--- src/rtl/lagd_ising_job_sched_pkg.sv ---
`default_nettype none
// ============================================================================
//  Module      : lagd_ising_job_sched_pkg
//  Description : Shared types and defaults for the Ising-core job scheduler.
//  Revision    : 1.0 - initial release
// ============================================================================
package lagd_ising_job_sched_pkg;

    typedef enum logic [1:0] {
        SCHED_IDLE      = 2'd0,
        SCHED_RUN       = 2'd1,
        SCHED_DONE_PEND = 2'd2
    } sched_core_state_e;

    localparam int c_SCHED_JOB_ID_W    = 8;
    localparam int c_SCHED_CFG_W       = 32;
    localparam int c_SCHED_QUEUE_DEPTH = 4;
    localparam int c_SCHED_TIMEOUT_W   = 16;

    typedef struct packed {
        logic [c_SCHED_JOB_ID_W-1:0] id;
        logic [c_SCHED_CFG_W-1:0]    cfg;
    } sched_job_t;

    // Round-robin pointer advance: the slot after idx, wrapping at n.
    function automatic int unsigned sched_next_idx(input int unsigned idx, input int unsigned n);
        return (idx + 1 >= n) ? 0 : idx + 1;
    endfunction

endpackage
`default_nettype wire

--- src/rtl/lagd_ising_job_sched_rr_pick.sv ---
`default_nettype none
// ============================================================================
//  Module      : lagd_ising_job_sched_rr_pick
//  Description : Combinational round-robin pick: first request at or after ptr.
//  Revision    : 1.0 - initial release
// ============================================================================
module lagd_ising_job_sched_rr_pick #(
    parameter int NUM_REQ = 4,
    localparam int IDX_W  = (NUM_REQ > 1) ? $clog2(NUM_REQ) : 1
) (
    input  logic [NUM_REQ-1:0] i_req,
    input  logic [IDX_W-1:0]   i_ptr,
    output logic [NUM_REQ-1:0] o_gnt,
    output logic [IDX_W-1:0]   o_idx,
    output logic               o_valid
);

    logic             w_hi_found;
    logic [IDX_W-1:0] w_hi_idx;
    logic [IDX_W-1:0] w_lo_idx;

    // Descending scan leaves the lowest match overall and the lowest match >= ptr.
    always_comb begin
        w_hi_found = 1'b0;
        w_hi_idx   = '0;
        w_lo_idx   = '0;
        o_valid    = 1'b0;
        for (int i = NUM_REQ - 1; i >= 0; i--) begin
            if (i_req[i]) begin
                o_valid  = 1'b1;
                w_lo_idx = IDX_W'(i);
                if (IDX_W'(i) >= i_ptr) begin
                    w_hi_found = 1'b1;
                    w_hi_idx   = IDX_W'(i);
                end
            end
        end
        o_idx = w_hi_found ? w_hi_idx : w_lo_idx;
        o_gnt = '0;
        for (int i = 0; i < NUM_REQ; i++) begin
            o_gnt[i] = o_valid && (o_idx == IDX_W'(i));
        end
    end

endmodule
`default_nettype wire

--- src/rtl/lagd_ising_job_sched.sv ---
`default_nettype none
// ============================================================================
//  Module      : lagd_ising_job_sched
//  Description : Job queue + round-robin dispatch/completion for Ising cores.
//                Optional per-core watchdog under LAGD_SCHED_WATCHDOG_EN.
//  Revision    : 1.0 - initial release
// ============================================================================
module lagd_ising_job_sched
    import lagd_ising_job_sched_pkg::*;
#(
    parameter int NUM_CORES    = 4,
    parameter int JOB_ID_WIDTH = c_SCHED_JOB_ID_W,
    parameter int CFG_WIDTH    = c_SCHED_CFG_W,
    parameter int QUEUE_DEPTH  = c_SCHED_QUEUE_DEPTH,
    parameter int TIMEOUT_W    = c_SCHED_TIMEOUT_W,
    localparam int CORE_IW     = (NUM_CORES > 1) ? $clog2(NUM_CORES) : 1
) (
    input  logic                    clk_i,
    input  logic                    rst_ni,
    input  logic                    job_valid_i,
    output logic                    job_ready_o,
    input  logic [JOB_ID_WIDTH-1:0] job_id_i,
    input  logic [CFG_WIDTH-1:0]    job_cfg_i,
    output logic [NUM_CORES-1:0]    core_start_o,
    output logic [CFG_WIDTH-1:0]    core_cfg_o,
    input  logic [NUM_CORES-1:0]    core_done_i,
    output logic [NUM_CORES-1:0]    core_abort_o,
    input  logic [TIMEOUT_W-1:0]    timeout_cycles_i,
    output logic                    cmpl_valid_o,
    input  logic                    cmpl_ready_i,
    output logic [JOB_ID_WIDTH-1:0] cmpl_id_o,
    output logic [CORE_IW-1:0]      cmpl_core_o,
    output logic                    cmpl_timeout_o,
    output logic [NUM_CORES-1:0]    core_busy_o,
    output logic                    spurious_o
);

    localparam int QAW = $clog2(QUEUE_DEPTH);

    logic [JOB_ID_WIDTH-1:0] r_q_id  [QUEUE_DEPTH];
    logic [CFG_WIDTH-1:0]    r_q_cfg [QUEUE_DEPTH];
    logic [QAW-1:0]          r_wr, r_rd;
    logic [QAW:0]            r_cnt;
    logic                    w_full, w_empty, w_push, w_pop;

    sched_core_state_e       r_state [NUM_CORES];
    logic [JOB_ID_WIDTH-1:0] r_id    [NUM_CORES];
    logic [NUM_CORES-1:0]    r_tmo;
    logic                    r_spur;
    logic [CORE_IW-1:0]      r_start_ptr, r_cmpl_ptr, r_hold_idx;
    logic                    r_hold;

    logic [NUM_CORES-1:0]    w_idle, w_pend, w_start, w_expire, w_cmpl_clr;
    logic [NUM_CORES-1:0]    w_disp_gnt, w_unused_cmpl_gnt;
    logic [CORE_IW-1:0]      w_disp_idx, w_cpick_idx, w_cmpl_sel;
    logic                    w_disp_ok, w_cpick_valid, w_cmpl_valid, w_cmpl_hs;

    assign w_full      = (r_cnt == (QAW+1)'(QUEUE_DEPTH));
    assign w_empty     = (r_cnt == '0);
    assign w_push      = job_valid_i && !w_full;
    assign w_pop       = !w_empty && w_disp_ok;
    assign job_ready_o = !w_full;

    always_ff @(posedge clk_i) begin
        if (w_push) begin
            r_q_id[r_wr]  <= job_id_i;
            r_q_cfg[r_wr] <= job_cfg_i;
        end
    end

    always_ff @(posedge clk_i or negedge rst_ni) begin
        if (!rst_ni) begin
            r_wr  <= '0;
            r_rd  <= '0;
            r_cnt <= '0;
        end else begin
            if (w_push) r_wr <= r_wr + QAW'(1);
            if (w_pop)  r_rd <= r_rd + QAW'(1);
            case ({w_push, w_pop})
                2'b10:   r_cnt <= r_cnt + (QAW+1)'(1);
                2'b01:   r_cnt <= r_cnt - (QAW+1)'(1);
                default: r_cnt <= r_cnt;
            endcase
        end
    end

    always_comb begin
        w_idle = '0;
        w_pend = '0;
        for (int c = 0; c < NUM_CORES; c++) begin
            w_idle[c] = (r_state[c] == SCHED_IDLE);
            w_pend[c] = (r_state[c] == SCHED_DONE_PEND);
        end
    end
    assign core_busy_o = ~w_idle;

    lagd_ising_job_sched_rr_pick #(.NUM_REQ(NUM_CORES)) u_disp_pick (
        .i_req   (w_idle),
        .i_ptr   (r_start_ptr),
        .o_gnt   (w_disp_gnt),
        .o_idx   (w_disp_idx),
        .o_valid (w_disp_ok)
    );

    lagd_ising_job_sched_rr_pick #(.NUM_REQ(NUM_CORES)) u_cmpl_pick (
        .i_req   (w_pend),
        .i_ptr   (r_cmpl_ptr),
        .o_gnt   (w_unused_cmpl_gnt),
        .o_idx   (w_cpick_idx),
        .o_valid (w_cpick_valid)
    );

    assign w_start      = w_pop ? w_disp_gnt : '0;
    assign core_start_o = w_start;
    assign core_cfg_o   = w_pop ? r_q_cfg[r_rd] : '0;

    // A presented completion is locked until accepted so late arrivals cannot reorder it.
    assign w_cmpl_valid   = r_hold || w_cpick_valid;
    assign w_cmpl_sel     = r_hold ? r_hold_idx : w_cpick_idx;
    assign w_cmpl_hs      = w_cmpl_valid && cmpl_ready_i;
    assign cmpl_valid_o   = w_cmpl_valid;
    assign cmpl_id_o      = w_cmpl_valid ? r_id[w_cmpl_sel] : '0;
    assign cmpl_core_o    = w_cmpl_valid ? w_cmpl_sel : '0;
    assign cmpl_timeout_o = w_cmpl_valid && r_tmo[w_cmpl_sel];
    assign spurious_o     = r_spur;

    always_comb begin
        w_cmpl_clr = '0;
        if (w_cmpl_hs) w_cmpl_clr[w_cmpl_sel] = 1'b1;
    end

    always_ff @(posedge clk_i or negedge rst_ni) begin
        if (!rst_ni) begin
            r_hold      <= 1'b0;
            r_hold_idx  <= '0;
            r_cmpl_ptr  <= '0;
            r_start_ptr <= '0;
        end else begin
            if (w_pop) r_start_ptr <= CORE_IW'(sched_next_idx(32'(w_disp_idx), NUM_CORES));
            if (w_cmpl_hs) begin
                r_hold     <= 1'b0;
                r_cmpl_ptr <= CORE_IW'(sched_next_idx(32'(w_cmpl_sel), NUM_CORES));
            end else if (w_cmpl_valid) begin
                r_hold     <= 1'b1;
                r_hold_idx <= w_cmpl_sel;
            end
        end
    end

    always_ff @(posedge clk_i or negedge rst_ni) begin
        if (!rst_ni) begin
            r_tmo  <= '0;
            r_spur <= 1'b0;
            for (int c = 0; c < NUM_CORES; c++) begin
                r_state[c] <= SCHED_IDLE;
                r_id[c]    <= '0;
            end
        end else begin
            for (int c = 0; c < NUM_CORES; c++) begin
                if (core_done_i[c] && r_state[c] != SCHED_RUN) r_spur <= 1'b1;
                if (w_start[c]) begin
                    r_state[c] <= SCHED_RUN;
                    r_id[c]    <= r_q_id[r_rd];
                    r_tmo[c]   <= 1'b0;
                end else if (r_state[c] == SCHED_RUN) begin
                    if (core_done_i[c]) begin
                        r_state[c] <= SCHED_DONE_PEND;
                        r_tmo[c]   <= 1'b0;
                    end else if (w_expire[c]) begin
                        r_state[c] <= SCHED_DONE_PEND;
                        r_tmo[c]   <= 1'b1;
                    end
                end else if (w_cmpl_clr[c]) begin
                    r_state[c] <= SCHED_IDLE;
                end
            end
        end
    end

`ifdef LAGD_SCHED_WATCHDOG_EN
    logic [TIMEOUT_W-1:0] r_wd_cnt [NUM_CORES];
    logic [NUM_CORES-1:0] r_wd_en;

    always_ff @(posedge clk_i or negedge rst_ni) begin
        if (!rst_ni) begin
            r_wd_en <= '0;
            for (int c = 0; c < NUM_CORES; c++) r_wd_cnt[c] <= '0;
        end else begin
            for (int c = 0; c < NUM_CORES; c++) begin
                if (w_start[c]) begin
                    r_wd_cnt[c] <= timeout_cycles_i;
                    r_wd_en[c]  <= |timeout_cycles_i;
                end else if (r_state[c] == SCHED_RUN && r_wd_en[c] && r_wd_cnt[c] != '0) begin
                    r_wd_cnt[c] <= r_wd_cnt[c] - TIMEOUT_W'(1);
                end
            end
        end
    end

    // Expiry is the cycle the count would reach zero; a same-cycle done takes precedence.
    always_comb begin
        w_expire = '0;
        for (int c = 0; c < NUM_CORES; c++) begin
            w_expire[c] = (r_state[c] == SCHED_RUN) && r_wd_en[c] &&
                          (r_wd_cnt[c] == TIMEOUT_W'(1)) && !core_done_i[c];
        end
    end
`else
    logic w_unused_timeout;
    assign w_unused_timeout = ^timeout_cycles_i;
    assign w_expire         = '0;
`endif
    assign core_abort_o = w_expire;

endmodule
`default_nettype wire

--- config.mk ---
export PLATFORM = ihp-sg13g2
export DESIGN_NAME = lagd_ising_job_sched
export DESIGN_NICKNAME = d
export VERILOG_FILES = /design/src/rtl/lagd_ising_job_sched_pkg.sv /design/src/rtl/lagd_ising_job_sched_rr_pick.sv /design/src/rtl/lagd_ising_job_sched.sv
export SDC_FILE = /design/constraint.sdc
export NUM_CORES = 1
export LEC_CHECK = 0
export BUFFER_PORTS_ARGS = -buffer_cell sg13g2_buf_2
export CORE_AREA = 22 22 200 203
export DETAILED_ROUTE_END_ITERATION = 6
export DIE_AREA = 0 0 222 225
export PLACE_DENSITY_LB_ADDON = 0.15
export SLEW_MARGIN = 40
export SYNTH_ARGS = -nofsm -noshare
export SYNTH_HDL_FRONTEND = slang
export SYNTH_SLANG_ARGS = --single-unit
--- constraint.sdc ---
create_clock -name clk_i -period 1.76 [get_ports clk_i]
set_input_delay 0.176 -clock clk_i [delete_from_list [all_inputs] [get_ports clk_i]]
set_output_delay 0.176 -clock clk_i [all_outputs]
set_load 0.1 [all_outputs]
==> results.sh, run 1 <==
export IMPL_status="complete, no violations"
export IMPL_rrSetupSlack_ns=0.15
export IMPL_htreeDepth=2
export IMPL_ys_seq_area_share_pct=58.22
export IMPL_ctsHoldBuffers=0
export IMPL_wire_per_inst_um=30.97
export IMPL_stdcell_area_um2=23030
export IMPL_grt_pass1_vias=6844
export IMPL_coreArea_um2=31550
export IMPL_rows=47
export IMPL_hold_viol_final=0
export IMPL_fin_util_pct=73.00
export IMPL_cts_tree="built"
export IMPL_reg2reg_depth=8
export IMPL_min_period_ns=1.757
export IMPL_path_depth=8
export IMPL_syn_area_um2=18090
export IMPL_synth_cells=692
export IMPL_yosysWarnings=1
export IMPL_path_clk_slew_ns=0.03
export IMPL_drive_gt1_share_pct=18.96
export IMPL_die_y_um=225
export IMPL_slew_headroom_pct=87.93
export IMPL_start_util_pct=57.34
export IMPL_io_buffers=100
export IMPL_crit_buf_inv=2
export IMPL_crit_required_ns=1.58
export IMPL_cts_buffers=32
export IMPL_reg2reg_to="r_id[11]"
export IMPL_antenna_cells=0
export IMPL_finClkSkew_ns=0.004257
export IMPL_r2r_start="r_state[1]"
export IMPL_fmax_mhz=569.2
export IMPL_synth_distinct_cells=34
export IMPL_insertion_delay_ns=0.30
export IMPL_worst_path_max_delay_cell="mux4_1"
export IMPL_cts_root_buf="buf_8"
export IMPL_first_pass_iters=4
export IMPL_synth_area_per_cell_um2=26.14
export IMPL_routabilityCongestion=0.5187
export IMPL_num_io_pins=122
export IMPL_cp_cell_sequence="nor2b_2 -> a21oi_1 -> a221oi_1 -> a21oi_2 -> inv_4 -> mux4_1 -> and2_2 -> buf_16"
export IMPL_drt_iter0_markers=219
export IMPL_cp_arrival_ns=1.58
export IMPL_grt_total_usage_pct=8.385
export IMPL_drv_cap=0
export IMPL_cp_slowest_stage_delay_ns=0.25
export IMPL_n_tap_cell=0
export IMPL_grt_antenna_before_repair=0
export IMPL_cp_top_family="compound AO/OA/AOI/OAI gates"
export IMPL_finalMaxSlewViolations=0
export IMPL_setup_violations=0
export IMPL_place_hpwl_mm=24.35
export IMPL_die_w_um=222
export IMPL_num_nets_final=1082
export IMPL_rsz0062_at_grt="yes"
export IMPL_holdCritStartpoint="core_done_i[1]"
export IMPL_fin_hold_ws_ns=0.07562
export IMPL_wl_mm=31.53
export IMPL_period_share_pct=99.82
export IMPL_cts_buffer_depth=3
export IMPL_path_class="flop to primary output"
export IMPL_post_dp_cell_area_um2=21340
export IMPL_path_max_fanout=7
export IMPL_vias=6137
export IMPL_via_per_inst=6.028
export IMPL_end_kind="primary output"
export IMPL_ant_nets=0
export IMPL_drc=0
export IMPL_max_slew_worst_pin_slew_ns=0.3026
export IMPL_holdPathStages=3
export IMPL_drv_fanout=0
export IMPL_die_area_um2=49950
export IMPL_grt_pass1_wl_mm=49.07
export IMPL_areaGrowthSynthToFinish_pct=27.32
export IMPL_grt_start_max_net_pins=9
export IMPL_min_path_type="input port to flop"
export IMPL_cp_start_kind="flop"
export IMPL_min_to="r_state[5]"
export IMPL_grt_overflow=0
export IMPL_ys_ff_latch=215
export IMPL_clock_sinks=215
## state kept, by name, indices dropped and copies added, names as in the netlist
name         flops
r_q_cfg        128
r_id            32
r_q_id          32
r_state          8
r_cnt            3
r_cmpl_ptr       2
r_hold_idx       2
r_rd             2
r_start_ptr      2
r_wr             2
r_hold           1
spurious_o       1
## how the worst max path moves through the flow
stage                          start        endpoint  slack [ns]
after detailed placement  r_state[7]    cmpl_id_o[1]        0.09
after global routing      r_state[3]    cmpl_id_o[5]       -0.08
after CTS                 r_state[3]    cmpl_id_o[5]       -0.02
after floorplan           r_state[2]  core_cfg_o[10]        0.05
final                     r_state[3]    cmpl_id_o[6]       0.003
after global placement    r_state[7]    cmpl_id_o[3]        0.17
## synthesized netlist by cell type
library cell  instances  area (um^2)
nor2b_2               1        12.70
a21oi_1              14        127.0
nor3_1                2        18.14
nor2_2                2        21.77
mux4_1               48         1829
buf_2                23        208.7
nand4_1               1        10.89
a21o_1                2        25.40
nor4_1                2        21.77
buf_1                21        152.4
nand3b_1              4        50.80
inv_1                20        108.9
tielo                 1        7.258
or2_1                 5        45.36
nor2_1               11        79.83
dfrbpq_1            215        10530
nand2b_1              6        54.43
mux2_1              194         3520
nor2b_1               4        36.29
nand3_1               6        54.43
a221oi_1              4        58.06
nand2_1              13        94.35
nor3_2                1        16.33
a22oi_1               4        43.39
tiehi                 1        7.258
buf_8                 4        94.35
and2_1               45        408.2
buf_4                 9        130.6
xnor2_1               9        130.6
o21ai_1              16        145.2
a21oi_2               1        14.52
and3_1                1        12.70
inv_2                 1        7.258
nand2_2               1        10.89
## worst min-delay path, cell delays in order
cell and delay [ns]:
buf_2 0.07, nand3_1 0.05, o21ai_1 0.04
## cells by family (layout without fill, tap and decap cells)
family	count (synthesis)	in the layout	synth area share [%]
muxes	242	242	29.57
other	2	165	0.08023
xor gates and xnor gates	9	9	0.7221
AOI/OAI and AO/OA	41	41	2.286
buffers and inverters	78	241	3.881
DFF	215	215	58.22
and+or+nand+nor	105	105	5.245
## metal layers
| metal | GRT usage (%) | wire length [um] | vias up | part of all wire (%) |
|---|---|---|---|---|
| Metal1 | - | - | 3192 | - |
| Metal2 | 21.41 | 17550 | 2851 | 56 |
| Metal3 | 12.92 | 13520 | 94 | 43 |
| Metal4 | 0.07899 | 463 | 0 | 1.5 |
| Metal5 | 0 | 0 | - | 0 |
## what timing repair did
item	4_1_cts	5_1_grt
resized for setup	36	13
pin swaps	4	7
setup buffers	7	7
setup endpoints to repair	37	35
## layout make-up
type                            count  area, um^2
Inverter                           21       119.8
Sequential cell                   215       10550
Tie cell                          165        1198
Fill cell                        1234        8519
Multi-Input combinational cell    397        6880
Clock buffer                       33        1388
Timing Repair Buffer              186        2894
Clock inverter                      1       5.443
## stage by stage
step / TNS [ns] / instances / worst slack [ns]
after floorplan: 0 / 855 / 0.04838
final: 0 / 1018 / 0.003098
after global placement: 0 / 970 / 0.1660
after detailed placement: 0 / 970 / 0.09205
after CTS: -0.03962 / 1011 / -0.02112
after global routing: -0.5267 / 1018 / -0.08264
## cell usage in the layout (no fill, tap or decap), types with 5 or more instances in the layout
| master | netlist | layout |
|---|---|---|
| dfrbpq_1 | 215 | 206 |
| mux2_1 | 194 | 194 |
| tiehi | 1 | 160 |
| buf_2 | 23 | 77 |
| buf_16 | 0 | 59 |
| buf_1 | 21 | 56 |
| mux4_1 | 48 | 48 |
| and2_1 | 45 | 38 |
| inv_1 | 20 | 21 |
| o21ai_1 | 16 | 16 |
| buf_4 | 9 | 15 |
| a21oi_1 | 14 | 14 |
| nand2_1 | 13 | 13 |
| buf_8 | 4 | 12 |
| nor2_1 | 11 | 10 |
| xnor2_1 | 9 | 9 |
| dfrbpq_2 | 0 | 9 |
| and2_2 | 0 | 7 |
| nand2b_1 | 6 | 6 |
| nand3_1 | 6 | 6 |
| tielo | 1 | 5 |
Power of run 1 is not shown: default switching activity piles up to over one toggle a cycle in this logic, so the estimate is an artifact.
==> run 2: changes to the inputs <==
--- a/config.mk
+++ b/config.mk
@@ -6,9 +6,11 @@
 export NUM_CORES = 1
 export LEC_CHECK = 0
 export BUFFER_PORTS_ARGS = -buffer_cell sg13g2_buf_2
-export CORE_AREA = 22 22 200 203
+export CORE_AREA = 22 22 199 202
+export CTS_BUF_LIST = sg13g2_buf_2 sg13g2_buf_4 sg13g2_buf_8
 export DETAILED_ROUTE_END_ITERATION = 6
-export DIE_AREA = 0 0 222 225
+export DIE_AREA = 0 0 221 224
+export MAX_ROUTING_LAYER = Metal4
 export PLACE_DENSITY_LB_ADDON = 0.15
 export SLEW_MARGIN = 40
 export SYNTH_ARGS = -nofsm -noshare
==> run 2 against run 1 <==
Net effect: sequential share of layout area is 1.1 points higher; die area shrank 0.89%; maximum frequency grew 1.3%; sequential cell count stayed put; clock-buffer cell count stayed put; critical path depth stayed put; via count down 3.8%; utilization is 1.3 points lower; final area decreased by 2.4%; hold slack better by 0.028 ns; highest routed layer unchanged.
==> results.sh, run 2 (synthesis gave the netlist of run 1 again) <==
export IMPL_setup_violations=0
export IMPL_insertion_delay_ns=0.27
export IMPL_finClkSkew_ns=0.009271
export IMPL_cp_cell_sequence="nor2b_2 -> nand3b_1 -> a221oi_1 -> a21oi_2 -> inv_4 -> mux4_1 -> and2_2 -> buf_16"
export IMPL_die_area_um2=49500
export IMPL_worst_path_max_delay_cell="mux4_1"
export IMPL_grt_pass1_wl_mm=47.94
export IMPL_clock_sinks=215
export IMPL_grt_pass1_vias=6757
export IMPL_cts_buffer_depth=3
export IMPL_drc=0
export IMPL_routabilityCongestion=0.6799
export IMPL_cp_slowest_stage_delay_ns=0.25
export IMPL_end_kind="primary output"
export IMPL_ant_nets=0
export IMPL_hold_viol_final=0
export IMPL_drive_gt1_share_pct=17.88
export IMPL_grt_antenna_before_repair=0
export IMPL_mostFrequentLayoutCell="dfrbpq_1"
export IMPL_io_buffers=100
export IMPL_slew_headroom_pct=88.31
export IMPL_htreeDepth=2
export IMPL_path_clk_slew_ns=0.04
export IMPL_die_w_um=221
export IMPL_drv_fanout=0
export IMPL_fin_util_pct=71.65
export IMPL_path_class="flop to primary output"
export IMPL_max_slew_worst_pin_slew_ns=0.2930
export IMPL_num_io_pins=122
export IMPL_start_util_pct=57.65
export IMPL_regMostFlops="r_q_cfg"
export IMPL_drv_cap=0
export IMPL_antenna_cells=0
export IMPL_status="complete, no violations"
export IMPL_worst_slack_ns=0.02530
export IMPL_n_tap_cell=0
export IMPL_cts_tree="built"
export IMPL_grt_total_usage_pct=11.32
export IMPL_fmax_mhz=576.5
export IMPL_place_hpwl_mm=23.46
export IMPL_cts_buffers=32
export IMPL_grt_start_max_net_pins=9
export IMPL_cp_start_kind="flop"
export IMPL_wl_mm=30.51
export IMPL_vias=5906
export IMPL_crit_required_ns=1.58
export IMPL_via_per_inst=5.802
export IMPL_cp_arrival_ns=1.56
export IMPL_path_max_fanout=7
export IMPL_cts_root_buf="buf_8"
export IMPL_fin_setup_tns_ns=0
export IMPL_die_y_um=224
export IMPL_num_nets_final=1082
export IMPL_final_cell_mix="dfrbpq_1, mux2_1, tiehi"
export IMPL_period_share_pct=98.56
export IMPL_min_path_type="input port to flop"
export IMPL_drt_iter0_markers=184
export IMPL_rsz0062_at_grt="yes"
export IMPL_min_period_ns=1.735
export IMPL_first_pass_iters=4
export IMPL_largestRegisters="r_q_cfg x128, r_id x32, r_q_id x32"
export IMPL_rows=47
export IMPL_coreArea_um2=31380
export IMPL_wire_per_inst_um=29.97
export IMPL_areaGrowthSynthToFinish_pct=24.29
export IMPL_grt_overflow=0
export IMPL_finalMaxSlewViolations=0
export IMPL_largest_register_ffs=128
export IMPL_dp_slack_ns=0.09005
## run 2: through the flow
step	cells	cell area (um^2)	hold WS (ns)
floorplan	855	19270	0.2646
finish	1018	22490	0.1031
global placement	970	21410	0.2895
global route	1018	22490	0.08543
detailed placement	970	21410	0.3035
CTS	1010	22340	0.07521
## run 2: cell type report
type / instances / area, um^2
timing repair buffer: 186 / 2968
fill: 1265 / 8896
clock buffer: 33 / 778.4
inverter: 21 / 119.8
tie: 165 / 1198
clock inverter: 1 / 5.443
sequential: 215 / 10530
multi-input combinational: 397 / 6882
## run 2: worst paths after layout
check	depth (start not counted)	slack [ns]	endpoint	start
max	8	0.03	cmpl_id_o[6]	r_state[3]
min	3	0.10	r_state[5]	core_done_i[1]
max reg2reg	9	0.18	r_state[2]	r_state[3]
min reg2reg	1	0.31	r_cnt[1]	r_cnt[1]
max in group asynchronous	3	1.08	r_cmpl_ptr[1]	rst_ni
min in group asynchronous	1	0.16	r_state[5]	rst_ni
## run 2: layer usage
layer	track usage (%)	vias to the layer above	wire, um
Metal1	-	3180	-
Metal2	20.31	2666	16700
Metal3	13.12	60	13460
Metal4	0.04402	0	346
Metal5	-	-	0
## run 2: critical path: cells and delay by family, from the launching register on
family / cells / cell delay [ns]
and+or+nand+nor: 3 / 0.39
AOI/OAI and AO/OA: 2 / 0.25
muxes: 1 / 0.25
DFF: 1 / 0.20
buffers and inverters: 2 / 0.18
## run 2: timing repair
action	CTS	global route
pin swaps	4	8
resized for setup	19	18
setup buffers	6	8
setup endpoints to repair	35	38
hold buffers	0	0
Power of run 2 is left out for the same reason.
